**config.mk**
```make
export PLATFORM = ihp-sg13g2
export DESIGN_NAME = mhp_tx
export DESIGN_NICKNAME = d
export VERILOG_FILES = /design/src/rtl/mhp_tx.sv
export SDC_FILE = /design/constraint.sdc
export NUM_CORES = 1
export LEC_CHECK = 0
export BUFFER_PORTS_ARGS = -buffer_cell sg13g2_buf_1
export CORE_ASPECT_RATIO = 1.75
export CORE_MARGIN = 30
export CORE_UTILIZATION = 36
export DETAILED_ROUTE_END_ITERATION = 10
export GPL_ROUTABILITY_DRIVEN = 0
export PLACE_DENSITY_LB_ADDON = 0.2
export SYNTH_ARGS = -nofsm -noshare
export SYNTH_HDL_FRONTEND = slang
export SYNTH_SLANG_ARGS = --single-unit
```
**constraint.sdc**
```tcl
create_clock -name i_clk -period 4.6 [get_ports i_clk]
set_input_delay 0.23 -clock i_clk [delete_from_list [all_inputs] [get_ports i_clk]]
set_output_delay 0.23 -clock i_clk [all_outputs]
set_load 0.005 [all_outputs]
```
**src/rtl/mhp_tx.sv**
```systemverilog
// mhp_tx: serialises one MHP frame (header, BRAM payload, checksum, zero pad) onto a byte write port.
// Each byte takes a WAIT phase (until i_wready) and a one-cycle SEND phase with o_wvalid high.
module mhp_tx #(
  parameter int ADDR_W    = 10,
  parameter int MAX_LEN   = 1015,
  parameter int MIN_FRAME = 46
) (
  input  logic              i_clk,
  input  logic              i_rst,
  input  logic              i_start,
  input  logic [15:0]       i_dst_addr,
  input  logic [15:0]       i_src_addr,
  input  logic [7:0]        i_d_type,
  input  logic [15:0]       i_len,
  output logic [ADDR_W-1:0] o_paddr,
  output logic              o_pren,
  input  logic [7:0]        i_pdata,
  output logic [7:0]        o_wdata,
  input  logic              i_wready,
  output logic              o_wvalid,
  output logic              o_busy,
  output logic              o_done,
  output logic              o_err
);
  typedef enum logic [2:0] {IDLE, HDR, PAY, CSUM, PAD, DONE} state_t;
  localparam logic [15:0] L_MAX = 16'(MAX_LEN);
  localparam logic [15:0] L_MIN = 16'(MIN_FRAME);
  state_t      r_state, w_next;
  logic [15:0] r_dst, r_src, r_len, r_idx, r_csum, r_rcnt;
  logic [7:0]  r_type, r_pbuf, w_byte, w_pd;
  logic        r_pfull, r_pv;
  logic        w_acc, w_rej, w_byte_st, w_sent, w_go, w_take, w_rd;
  assign w_acc     = r_state == IDLE && i_start && i_len <= L_MAX;
  assign w_rej     = r_state == IDLE && i_start && i_len > L_MAX;
  assign w_byte_st = r_state inside {HDR, PAY, CSUM, PAD};
  assign w_sent    = w_byte_st && o_wvalid;
  // payload byte comes from the one-entry buffer or straight off the BRAM in its valid cycle
  assign w_pd      = r_pfull ? r_pbuf : i_pdata;
  assign w_go      = w_byte_st && !o_wvalid && i_wready && (r_state != PAY || r_pfull || r_pv);
  assign w_take    = w_go && r_state == PAY;
  // at most one payload byte held or in flight; the next read is issued as the current one is taken
  assign w_rd      = r_state inside {HDR, PAY, CSUM} && r_rcnt < r_len && !o_pren &&
                     (w_take || (!r_pfull && !r_pv));
  always_comb begin
    w_byte = 8'h00;
    case (r_state)
      HDR:     w_byte = r_idx[2:0] == 3'd0 ? r_dst[15:8] :
                        r_idx[2:0] == 3'd1 ? r_dst[7:0]  :
                        r_idx[2:0] == 3'd2 ? r_src[15:8] :
                        r_idx[2:0] == 3'd3 ? r_src[7:0]  :
                        r_idx[2:0] == 3'd4 ? r_len[15:8] :
                        r_idx[2:0] == 3'd5 ? r_len[7:0]  : r_type;
      PAY:     w_byte = w_pd;
      CSUM:    w_byte = r_idx == r_len + 16'd7 ? r_csum[15:8] : r_csum[7:0];
      default: w_byte = 8'h00;
    endcase
  end
  always_comb begin
    w_next = r_state;
    case (r_state)
      IDLE:    w_next = w_acc ? HDR : IDLE;
      HDR:     w_next = w_sent && r_idx == 16'd6 ? (r_len == 16'd0 ? CSUM : PAY) : HDR;
      PAY:     w_next = w_sent && r_idx == r_len + 16'd6 ? CSUM : PAY;
      CSUM:    w_next = w_sent && r_idx == r_len + 16'd8 ? (r_len >= L_MIN - 16'd9 ? DONE : PAD) : CSUM;
      PAD:     w_next = w_sent && r_idx == L_MIN - 16'd1 ? DONE : PAD;
      default: w_next = IDLE;
    endcase
  end
  always_ff @(posedge i_clk or posedge i_rst) begin
    if (i_rst) r_state <= IDLE;
    else       r_state <= w_next;
  end
  always_ff @(posedge i_clk or posedge i_rst) begin
    if (i_rst) begin
      o_err    <= 1'b0;
      o_done   <= 1'b0;
      o_busy   <= 1'b0;
      o_wvalid <= 1'b0;
      o_wdata  <= '0;
      o_pren   <= 1'b0;
      o_paddr  <= '0;
      r_pv     <= 1'b0;
      r_pfull  <= 1'b0;
      r_pbuf   <= '0;
      r_dst    <= '0;
      r_src    <= '0;
      r_len    <= '0;
      r_type   <= '0;
      r_idx    <= '0;
      r_csum   <= '0;
      r_rcnt   <= '0;
    end else begin
      o_err    <= w_rej;
      o_done   <= w_next == DONE;
      o_busy   <= w_next inside {HDR, PAY, CSUM, PAD};
      o_wvalid <= w_go;
      o_pren   <= w_rd;
      r_pv     <= o_pren;
      if (w_go) o_wdata <= w_byte;
      if (w_rd) o_paddr <= r_rcnt[ADDR_W-1:0];
      if (w_acc) begin
        r_dst   <= i_dst_addr;
        r_src   <= i_src_addr;
        r_len   <= i_len;
        r_type  <= i_d_type;
        r_idx   <= '0;
        r_csum  <= '0;
        r_rcnt  <= '0;
        r_pfull <= 1'b0;
      end else begin
        if (w_sent) r_idx <= r_idx + 16'd1;
        if (w_go && r_state inside {HDR, PAY}) r_csum <= r_csum + {8'd0, w_byte};
        if (w_rd) r_rcnt <= r_rcnt + 16'd1;
        if (r_pv && !w_take) r_pbuf <= i_pdata;
        r_pfull <= r_pv ? !w_take : r_pfull && !w_take;
      end
    end
  end
endmodule

```
### Word-level counts from Yosys, hierarchy flattened

Index checks and enable logic that the tools add are counted.

* reduce and logical (&&, ||, !) cells: 38
* add/sub/neg operators: 6
* $lt $le $gt $ge: 4
* bitwise operators: 1
* equal/unequal tests: 20
* muxes and demuxes: 25

Operators with widths (count)
* 16-bit 2-to-1 mux: 6
* 8-bit 2-to-1 mux: 8
* 16-bit == test: 3
* 16-bit by 1-bit adder with 16-bit output (second input constant): 2
* 16-bit by 3-bit adder with 16-bit output (second input constant): 2
* 8-bit case mux with 3 select lines: 1
* 1-bit logical AND: 19
* 3-bit by 2-bit == test with 1-bit output (second input constant): 6
* 16-bit by 4-bit adder with 16-bit output (second input constant): 1
* 16-bit by 8-bit adder with 16-bit output: 1
* 16-bit by 3-bit == test with 1-bit output (second input constant): 1
* 16-bit by 6-bit == test with 1-bit output (second input constant): 1
* 16-bit by 6-bit >= comparator with 1-bit output (second input constant): 1
* 16-bit by 10-bit > comparator with 1-bit output (second input constant): 1
* 16-bit by 10-bit less-or-equal comparator with 1-bit output (second input constant): 1
* 16-bit zero test: 1
* 16-bit less-than comparator: 1
* 3-bit == test (second input constant): 5
* 3-bit case mux with 5 select lines: 1
* 3-bit by 1-bit == test with 1-bit output (second input constant): 3
* 2-bit nonzero test: 4
* 4-bit nonzero test: 2
* 1-bit 2-to-1 mux: 7
* 3-bit zero test: 2
* 8 further kinds: 14

* bits of input ports: 68
* output and inout bits: 23
* register bits: 140
* word-level logic and storage cells: 112

### Longest topological paths before layout

Gate-level depths: netlist of the first run.

* depth in word-level cells: 11
* depth in mapped cells: 20
* mapped depth without buffers: 13

### Worst setup path after synthesis of the first run

No wires, ideal clock.

* path kind: register to register
* from: reg r_len[6]
* to: reg r_csum[14]
* data arrival time: 2.424 ns
* buffers on the path: 7
* library setup time: 0.122 ns
* clock period less this slack: 2.545 ns
* setup slack: 2.055 ns
* stages on the path, launching flop included: 21
* required time: 4.478 ns
* cells stage by stage: dfrbpq_1 -> buf_16 -> and4_1 -> buf_8 -> nand3_1 -> buf_4 -> or3_1 -> a221oi_1 -> and3_1 -> buf_4 -> nand4_1 -> a221oi_1 -> o21ai_1 -> buf_4 -> a22oi_1 -> buf_4 -> o21ai_1 -> or2_1 -> buf_8 -> nand3_1 -> mux2_1

* cells in the longest elaborated chain, start to end: 10
* elaborated cells on any way between the ends: 13
* those cells by class: add/sub (2); eq/ne (1); mux (10)

Ends and longest elaborated chain
* from (decl): RTL line 29 `logic [15:0] r_dst, r_src, r_len, r_idx, r_csum, r_rcnt;`
* from (signal assigned): RTL line 104 `r_len <= i_len;`
* parallel branches: the longest is 6 deep, another holds 16-bit by 3-bit adder with 16-bit output
* 8-bit case mux with 3 select lines *: RTL line 46 `case (r_state)`
* 16-bit by 8-bit adder with 16-bit output *: RTL line 112 `if (w_go && r_state inside {HDR, PAY}) r_csum <= r_csum + {8'd0, w_byte};`
* 16-bit 2-to-1 mux *: RTL line 112
* 16-bit 2-to-1 mux *: RTL line 101 `if (w_acc) begin`
* to (signal assigned): RTL line 112
* to (decl): RTL line 29

Mark *: on every way between the ends. The select of a mux whose other input is x is not followed.
A chain may end at the register's enable or synchronous reset.

### Final worst setup path of the first run

* from: reg r_len[1]
* to: reg r_csum[14]

Same word-level chain as after synthesis.

==> metrics.yaml, run 1 <==
outcome:
  status: "finished with violations"
  violations: "fanout limit"
route:
  drt_pass1_iterations: 5
  drt-initial-drc-count: 544
  viasPerCell: 6.66
  drc_errors: 0
  via_count: 8318
  wire_per_inst_microns: 32.1
  routed_wl_mm: 40.0
  antenna_left: 0
global_routing:
  overflow: 0
  antenna_found_initial: 0
  grt_start_max_net_pins: 17
  grtUsageTotal_pct: 6.85
  first_global_vias: 8359
  grt_pass1_wl_mm: 61.0
floorplan:
  fp.dieH_microns: 347
  die-area_sq_um: 77800
  start_util_pct: 36.5
  rows: 75
  die_w_microns: 224
  taps: 0
  coreArea_sq_um: 46400
  io_pins: 91
layout:
  finalNetCount: 1307
  antenna_cells: 0
  most-common-layout-cells: "buf_1 (184), dfrbpq_1 (140), nor2_1 (107)"
  final_common_cell: "buf_1"
  drive_gt1_share_pct: 4.08
  final_cell_count_no_fill: 1249
  post-route-util_pct: 41.9
  area.growth.synth_to_final_pct: 14.7
timing:
  slew_viol_final: 0
  hold_ws_ps: 101
  finalCriticalPeriod_ps: 3360
  finalHoldViolCount: 0
  min_period_over_period_pct: 73.0
  drv_fanout: 1
  fin_tns_setup_ps: 0
  setup_viol: 0
  rsz0062_at_grt: "false"
  tightestPinTransition_ps: 540
  finalClockSkew_ps: 12.2
  max_slew_margin_pct: 78.5
  max_freq_mhz: 298
critical_path:
  cp_max_fo: 8
  max_stage_delay_ps: 340
  critPathCapture: "r_csum[14]"
  slowest_stage: "nand3_1"
  rrSetupSlack_ps: 1240
  worst-path-buf-inv: 1
  endpoint_kind: "register"
  path_class: "register to register"
  reg2reg_depth: 14
  crit_path_start_kind: "register"
  crit_start: "r_len[1]"
  path_depth: 14
  arrival_ps: 3540
  r2r_start: "r_len[1]"
  crit_required_ps: 4780
  path_common_cell: "nand3_1"
  worstReg2RegEnd: "r_csum[14]"
  path_delay_family: "simple AND/OR/NAND/NOR gates"
  path_cells: "or3_1, buf_1, nand3_1, or3_1, a221oi_1, nand3_1, nor3_2, a221oi_1, o21ai_1, a22oi_1, o21ai_1, or2_1, nand3_1, mux2_1"
clock_network:
  cts-resized-gates: 0
  postCtsHoldBufs: 0
  numCtsBuffers: 49
  cts.sinks: 140
  cts_tree: "done"
  clk_latency_ps: 300
  post-cts-setup-buffers: 0
  clk_pin_slew_ps: 20
  ctsHtreeMaxLevel: 5
  cts-root-buf: "buf_16"
  clockBufferDepth: 3
synthesis:
  synth_seq_cells: 140
  synth_nets: 1176
  syn_area_per_cell_sq_um: 15.3
  synth_warnings: 1
  syn_area_sq_um: 17000
  ys_seq_area_share_pct: 40.4
  syn_inst: 1108
  ys_types: 31
power_and_ir_drop:
  p_total_mw: 5.09
  p_leak_nw: 1790
  power_density_nw_per_um2: 262
  ir_worst_vdd_v: 0.00225
place:
  dp.cells: 1188
  hpwl_mm: 32.2
  port-buffer-count: 90
worst_hold_path:
  hp-start: "i_src_addr[13]"
  holdCritPathClass: "input pin to register"
job:
  drv_cap: 0
==> per-layer routing <==
metal	wire [microns]	global-route usage, %	vias up
Metal1	-	-	4194
Metal2	21900	18.4	3830
Metal3	15600	9.52	289
Metal4	2460	0.441	5
Metal5	9	0	-
==> power by group <==
group | total [mW] | switching, mW | internal (mW)
sequential | 1.90 | 0.113 | 1.78
combinational | 1.11 | 0.672 | 0.435
clock | 2.09 | 0.536 | 1.55
==> registers in the layout (all words and copies together) (netlist names), 3 cells and up <==
signal	count
r_src	16
r_csum	16
r_len	16
o_paddr	10
r_rcnt	16
r_pbuf	8
r_state	3
r_dst	16
o_wdata	8
r_idx	16
r_type	8
==> tightest hold or removal path: cells and delay by family <==
kind / cells / cell delay [ps]
compound gates: 1 / 40
simple gates: 1 / 40
buf+inv: 1 / 50
==> cells in the mapped netlist <==
master,number,area (sq um)
dfrbpq_1,140,6860
nor2_1,107,777
o21ai_1,104,943
mux2_1,84,1520
nand2_1,82,595
buf_1,68,494
xnor2_1,64,929
a21oi_1,57,517
inv_1,54,294
nor3_1,40,363
nand3_1,33,299
nor2b_1,29,263
xor2_1,23,334
nand4_1,22,240
and2_1,21,191
nor4_1,21,229
a221oi_1,20,290
a22oi_1,20,217
nand2b_1,19,172
a21o_1,18,229
buf_4,14,203
or2_1,12,109
buf_8,11,259
buf_2,9,81.6
nand3b_1,9,114
and4_1,8,116
and3_1,7,88.9
or3_1,6,76.2
buf_16,2,90.7
nor3_2,2,32.7
or4_1,2,29.0
==> cells by family after synthesis <==
group / Yosys count / synth area share [%]
mux: 84 / 8.99
simple gates: 420 / 21.8
compound gates: 219 / 13.0
flops: 140 / 40.4
buf+inv: 158 / 8.39
xor+xnor: 87 / 7.45
==> per-stage QoR <==
stage / setup WS (ps) / area [sq um]
finish: 1240 / 19500
global route: 1030 / 19500
CTS: 1310 / 19500
detailed placement: 1340 / 17200
global placement: 1440 / 17200
floorplan: 1770 / 17000
==> area by class of cell <==
| type | instances | area (sq um) |
|---|---|---|
| fillers | 2917 | 26900 |
| repair buffers | 184 | 1340 |
| clock inverters | 12 | 65.3 |
| flip-flops and latches | 140 | 6860 |
| inverters | 54 | 294 |
| clock buffers | 49 | 2220 |
| multi-input cells | 810 | 8680 |
==> worst min path at each step <==
| stage | cells past startpoint | endpoint |
|---|---|---|
| floorplan | 0 | r_pv |
| global placement | 0 | r_pv |
| detailed placement | 0 | r_pv |
| CTS | 3 | r_dst[8] |
| global route | 3 | r_dst[8] |
| finish | 3 | r_src[13] |
Power figures use the tool's default switching activity.
==> inputs of run 2 (changes only) <==
--- a/config.mk
+++ b/config.mk
@@ -5,6 +5,7 @@
 export SDC_FILE = /design/constraint.sdc
 export NUM_CORES = 1
 export LEC_CHECK = 0
+export ABC_AREA = 1
 export BUFFER_PORTS_ARGS = -buffer_cell sg13g2_buf_1
 export CORE_ASPECT_RATIO = 1.75
 export CORE_MARGIN = 30
==> constraint.sdc (replaced) <==
create_clock -name i_clk -period 3.35 [get_ports i_clk]
set_input_delay 0.1675 -clock i_clk [delete_from_list [all_inputs] [get_ports i_clk]]
set_output_delay 0.1675 -clock i_clk [all_outputs]
set_load 0.005 [all_outputs]
==> metrics.yaml, run 2 <==
synthesis:
  synth_seq_cells: 140  # unchanged
  yosys.area_share.simple_pct: 26.9  # was 21.8%
  synth-compound-area-share_pct: 12.6  # was 13.0%
  syn_area_sq_um: 15300  # was 17000 sq um
  ys_types: 37  # was 31
  synth_most_common_cell: "nand2_1"  # was dfrbpq_1
  syn_area_per_cell_sq_um: 14.0  # was 15.3 sq um
  ys_top_cells_by_area: "dfrbpq_1 (45%), nand2_1 (9.4%), o21ai_1 (6.2%)"  # was dfrbpq_1 (40%), mux2_1 (9.0%), o21ai_1 (5.6%)
  synth_comb_area_leader: "simple AND/OR/NAND/NOR gates"  # unchanged
  synth_xor_area_share_pct: 3.70  # was 7.45%
  synthMuxAreaShare_pct: 3.20  # was 8.99%
  ys_seq_area_share_pct: 44.8  # was 40.4%
  synth_area_leader_cell: "dfrbpq_1"  # unchanged
  synth_ff_type: "dfrbpq_1"  # unchanged
  synth.top_cells.by_count: "nand2_1 (198), dfrbpq_1 (140), inv_1 (129)"  # was dfrbpq_1 (140), nor2_1 (107), o21ai_1 (104)
  synth_nets: 1165  # was 1176
  synth.top_cell.area_share_pct: 44.8  # was 40.4%
  synth_warnings: 1  # unchanged
  syn_inst: 1097  # was 1108
clock_network:
  cts.sinks: 140  # unchanged
  cts_tree: "done"  # unchanged
  clk_pin_slew_ps: 30  # was 20 ps
  clockBufferDepth: 3  # unchanged
  ctsHtreeMaxLevel: 5  # unchanged
  cts-resized-gates: 0  # unchanged
  numCtsBuffers: 49  # unchanged
  clk_latency_ps: 380  # was 300 ps
  post-cts-setup-buffers: 0  # unchanged
  cts-root-buf: "buf_8"  # was buf_16
layout:
  final_cell_area_sq_um: 18400  # was 19500 sq um
  finalNetCount: 1374  # was 1307
  area.growth.synth_to_final_pct: 19.9  # was 14.7%
  most-common-layout-cells: "nand2_1 (198), buf_1 (160), inv_1 (141)"  # was buf_1 (184), dfrbpq_1 (140), nor2_1 (107)
  final_common_cell: "nand2_1"  # was buf_1
  antenna_cells: 0  # unchanged
  drive_gt1_share_pct: 7.29  # was 4.08%
route:
  antenna_left: 0  # unchanged
  via_count: 7907  # was 8318
  routed_wl_mm: 37.0  # was 40.0 mm
  wire_per_inst_microns: 28.1  # was 32.1 microns
  drc_errors: 0  # unchanged
  drt-initial-drc-count: 421  # was 544
  viasPerCell: 6.01  # was 6.66
  drt_pass1_iterations: 4  # was 5
critical_path:
  path_class: "register to register"  # unchanged
  arrival_ps: 3220  # was 3540 ps
  crit_start: "r_len[0]"  # was r_len[1]
  cp_max_fo: 8  # unchanged
  r2r_start: "r_len[0]"  # was r_len[1]
  crit_path_start_kind: "register"  # unchanged
  crit_required_ps: 3610  # was 4780 ps
  endpoint_kind: "register"  # unchanged
timing:
  drv_fanout: 1  # unchanged
  setup_viol: 0  # unchanged
  finalHoldViolCount: 0  # unchanged
  worst_slack_ps: 388  # was 1240 ps
  rsz0062_at_grt: "false"  # unchanged
  finalClockSkew_ps: 13.0  # was 12.2 ps
  max_freq_mhz: 338  # was 298 MHz
  fin_tns_setup_ps: 0  # unchanged
  slew_viol_final: 0  # unchanged
  max_slew_margin_pct: 80.0  # was 78.5%
  min_period_over_period_pct: 88.4  # was 73.0%
  tightestPinTransition_ps: 501  # was 540 ps
  finalCriticalPeriod_ps: 2960  # was 3360 ps
place:
  placed_area_sq_um: 15900  # was 17200 sq um
  hpwl_mm: 29.7  # was 32.2 mm
  place_ws_ps: 422  # was 1340 ps
  port-buffer-count: 90  # unchanged
worst_hold_path:
  hp-start: "i_len[9]"  # was i_src_addr[13]
  holdCritPathClass: "input pin to register"  # unchanged
global_routing:
  overflow: 0  # unchanged
  first_global_vias: 7963  # was 8359
  grt_pass1_wl_mm: 55.4  # was 61.0 mm
  grt_start_max_net_pins: 17  # unchanged
  antenna_found_initial: 0  # unchanged
  grtUsageTotal_pct: 6.89  # was 6.85%
floorplan:
  coreArea_sq_um: 42300  # was 46400 sq um
  die-area_sq_um: 71800  # was 77800 sq um
  fp.dieH_microns: 333  # was 347 microns
  die_w_microns: 216  # was 224 microns
  start_util_pct: 36.2  # was 36.5%
  rows: 72  # was 75
  io_pins: 91  # unchanged
  taps: 0  # unchanged
power_and_ir_drop:
  p_leak_nw: 1590  # was 1790 nW
  power_density_nw_per_um2: 312  # was 262 nW/um^2
  ir_worst_vdd_v: 0.00403  # was 0.00225 V
  p_total_mw: 5.72  # was 5.09 mW
outcome:
  violations: "fanout limit"  # unchanged
  status: "finished with violations"  # unchanged
job:
  drv_cap: 0  # unchanged
## run 2: cell types whose count changed after synthesis, moves of 30 or more
cell	previous run	this run
mux2_1	84	27
xnor2_1	64	31
inv_1	54	129
buf_1	68	38
nand2_1	82	198
## run 2: layout make-up
cell class,instances,area [sq um]
flip-flops and latches,140,6860
clock inverters,12,65.3
clock buffers,49,1500
inverters,134,742
multi-input cells,765,7110
fillers,2687,24000
repair buffers,216,2080
## run 2: worst paths after layout
kind	to	slack, ps	cells after the start
max in group asynchronous	o_paddr[2]	2420	5
min in group asynchronous	r_src[0]	280	3
worst max-delay path	r_csum[15]	390	25
worst min register to register	r_pv	260	0
worst min-delay path	r_len[9]	20	3
worst max register to register	r_csum[15]	390	25
## run 2: per-stage QoR
step	util [%]	cells	hold WS [ps]
after floorplan	-	1097	211
after global placement	37.5	1199	263
after detailed placement	37.5	1199	258
after CTS	43.4	1316	3.05
after global routing	43.4	1316	13.6
final	43.4	1316	19.0
## run 2: kinds of logic (layout without fill, tap and decap cells)
logic type                Yosys count  count (layout)
muxes                              27              27
DFF                               140             140
xor gates and xnor gates           39              39
and+or+nand+nor                   497             497
buffers and inverters             192             411
AOI/OAI and AO/OA                 202             202
## run 2: layer usage
layer / up-vias / wire, microns / GRT usage, %
Metal1: 4123 / - / -
Metal2: 3605 / 20300 / 18.0
Metal3: 177 / 14400 / 9.57
Metal4: 2 / 2320 / 0.842
Metal5: - / 0 / 0
## run 2: timing repair
action                                 CTS  global route
endpoints found under the hold margin   56             0
setup endpoints to repair                0             0
hold buffers                            56             0
## run 2: critical path, stage by stage, from the launching register on
cell,delay [ps]
dfrbpq_1,220
inv_1,150
nand2_2,120
buf_1,210
nand3_1,190
xnor2_1,140
nor2_2,60
nand2_1,60
nor2_2,100
nand2_2,140
inv_4,40
buf_1,160
a21oi_1,100
o21ai_1,70
nand2_2,100
xnor2_1,160
nor2_2,80
nand2_2,60
nand2_2,40
nand2_2,50
nand3_1,70
nand3_1,210
nor2b_2,110
nand3_1,90
nand2_1,50
nor2b_1,40
## run 2: where the power goes
group          internal [mW]  total (mW)  switching, mW
sequential              2.44        2.56          0.123
clock                   1.43        2.04          0.618
combinational          0.446        1.12          0.671
==> inputs of run 3 (changes only) <==
--- a/config.mk
+++ b/config.mk
@@ -9,7 +9,7 @@
 export BUFFER_PORTS_ARGS = -buffer_cell sg13g2_buf_1
 export CORE_ASPECT_RATIO = 1.75
 export CORE_MARGIN = 30
-export CORE_UTILIZATION = 36
+export CORE_UTILIZATION = 55
 export DETAILED_ROUTE_END_ITERATION = 10
 export GPL_ROUTABILITY_DRIVEN = 0
 export PLACE_DENSITY_LB_ADDON = 0.2
==> metrics.yaml, run 3 (same netlist as run 2, synthesis figures left out) <==
outcome:
  status: "finished with violations"  # unchanged
  violations: "fanout limit"  # unchanged
critical_path:
  rrSetupSlack_ps: 370  # was 390 ps
  reg2reg_depth: 27  # was 25
  path_delay_family: "simple AND/OR/NAND/NOR gates"  # unchanged
  path_depth: 27  # was 25
  cp_max_fo: 8  # unchanged
  crit_required_ps: 3600  # was 3610 ps
  endpoint_kind: "register"  # unchanged
  path_common_cell: "nand2_2"  # unchanged
  crit_path_start_kind: "register"  # unchanged
  slowest_stage: "dfrbpq_1"  # unchanged
  worst-path-buf-inv: 5  # was 4
  max_stage_delay_ps: 210  # was 220 ps
  r2r_start: "r_len[0]"  # unchanged
  arrival_ps: 3240  # was 3220 ps
  crit_start: "r_len[0]"  # unchanged
  path_class: "register to register"  # unchanged
worst_hold_path:
  hp-start: "i_len[6]"  # was i_len[9]
  holdPathStages: 3  # unchanged
  holdCritPathClass: "input pin to register"  # unchanged
route:
  antenna_left: 0  # unchanged
  viasPerCell: 6.35  # was 6.01
  drc_errors: 0  # unchanged
  via_count: 8339  # was 7907
  routed_wl_mm: 36.1  # was 37.0 mm
  drt-initial-drc-count: 640  # was 421
  wire_per_inst_microns: 27.5  # was 28.1 microns
  drt_pass1_iterations: 4  # unchanged
clock_network:
  cts-root-buf: "buf_8"  # unchanged
  ctsHtreeMaxLevel: 5  # unchanged
  numCtsBuffers: 49  # unchanged
  cts-resized-gates: 0  # unchanged
  clk_pin_slew_ps: 30  # about the same
  clk_latency_ps: 370  # was 380 ps
  clockBufferDepth: 3  # unchanged
  cts.sinks: 140  # unchanged
  cts_tree: "done"  # unchanged
global_routing:
  grt_pass1_wl_mm: 55.1  # was 55.4 mm
  antenna_found_initial: 0  # unchanged
  grtUsageTotal_pct: 9.42  # was 6.89%
  overflow: 0  # unchanged
  grt_start_max_net_pins: 17  # unchanged
  first_global_vias: 7929  # was 7963
floorplan:
  taps: 0  # unchanged
  coreArea_sq_um: 27600  # was 42300 sq um
  fp.dieH_microns: 281  # was 333 microns
  die-area_sq_um: 52200  # was 71800 sq um
  die_w_microns: 186  # was 216 microns
  io_pins: 91  # unchanged
  start_util_pct: 55.5  # was 36.2%
  rows: 58  # was 72
timing:
  fin_tns_setup_ps: 0  # unchanged
  slew_viol_final: 0  # unchanged
  drv_fanout: 1  # unchanged
  rsz0062_at_grt: "false"  # unchanged
  tightestPinTransition_ps: 464  # was 501 ps
  finalHoldViolCount: 0  # unchanged
  max_freq_mhz: 335  # was 338 MHz
  setup_viol: 0  # unchanged
  min_period_over_period_pct: 89.1  # was 88.4%
  finalClockSkew_ps: 8.54  # was 13.0 ps
  max_slew_margin_pct: 81.5  # was 80.0%
  finalCriticalPeriod_ps: 2980  # was 2960 ps
place:
  hpwl_mm: 27.7  # was 29.7 mm
  placed_area_sq_um: 15900  # about the same
  port-buffer-count: 90  # unchanged
job:
  drv_cap: 0  # unchanged
layout:
  final_common_cell: "nand2_1"  # unchanged
  antenna_cells: 0  # unchanged
  final_cell_area_sq_um: 18300  # was 18400 sq um
  most-common-layout-cells: "nand2_1 (198), buf_1 (160), inv_1 (141)"  # unchanged
  drive_gt1_share_pct: 7.38  # was 7.29%
  finalNetCount: 1372  # was 1374
  area.growth.synth_to_final_pct: 19.6  # was 19.9%
power_and_ir_drop:
  p_total_mw: 5.72  # about the same
  ir_worst_vdd_v: 0.00629  # was 0.00403 V
  power_density_nw_per_um2: 313  # was 312 nW/um^2
  p_leak_nw: 692  # was 1590 nW
-- run 3: cell count changes in the layout (fill, tap and decap cells not counted), sizes merged --
cell | before | now
buf | 209 | 210
dlygate4sd3 | 56 | 53
-- run 3: path summary, 6_finish.rpt --
path | endpoint
max in group asynchronous | r_len[6]
worst max register to register | r_csum[15]
worst min register to register | r_pv
worst max-delay path | r_csum[15]
min in group asynchronous | r_src[14]
worst min-delay path | r_len[6]
-- run 3: metrics by stage --
step	worst slack [ps]	hold WS [ps]	utilization, %	cells
after floorplan	585	211	-	1097
after global placement	527	259	57.6	1200
after detailed placement	444	252	57.6	1200
after CTS	432	0.841	66.4	1314
after global routing	78.1	10.1	66.4	1314
final	366	25.0	66.4	1314
-- run 3: per-layer routing --
layer   wire (microns)  vias to the layer above  GRT usage, %
Metal2           19700                     3850          26.3
Metal3           13300                      370          12.1
Metal5               0                        -             0
Metal1               -                     4119             -
Metal4            3130                        0         0.938
-- run 3: layout make-up --
cell class	instances	area [sq um]
flip-flops and latches	140	6860
repair buffers	214	2040
fillers	1426	9260
inverters	134	742
clock inverters	12	65.3
clock buffers	49	1500
multi-input cells	765	7110
-- run 3: repair_timing --
| action | in CTS | in global routing |
|---|---|---|
| hold buffers | 53 | 0 |
| setup buffers | 0 | 0 |
| hold endpoints to repair | 53 | 0 |
-- run 3: where the power goes --
group	internal, mW	switching (mW)
Clock	1.43	0.635
Combinational	0.442	0.665
Sequential	2.44	0.120
-- run 3: tightest hold or removal path, delay by kind of cell --
| family | cells | cell delay, ps |
|---|---|---|
| buf+inv | 1 | 60 |
| simple gates | 1 | 40 |
| compound gates | 1 | 70 |
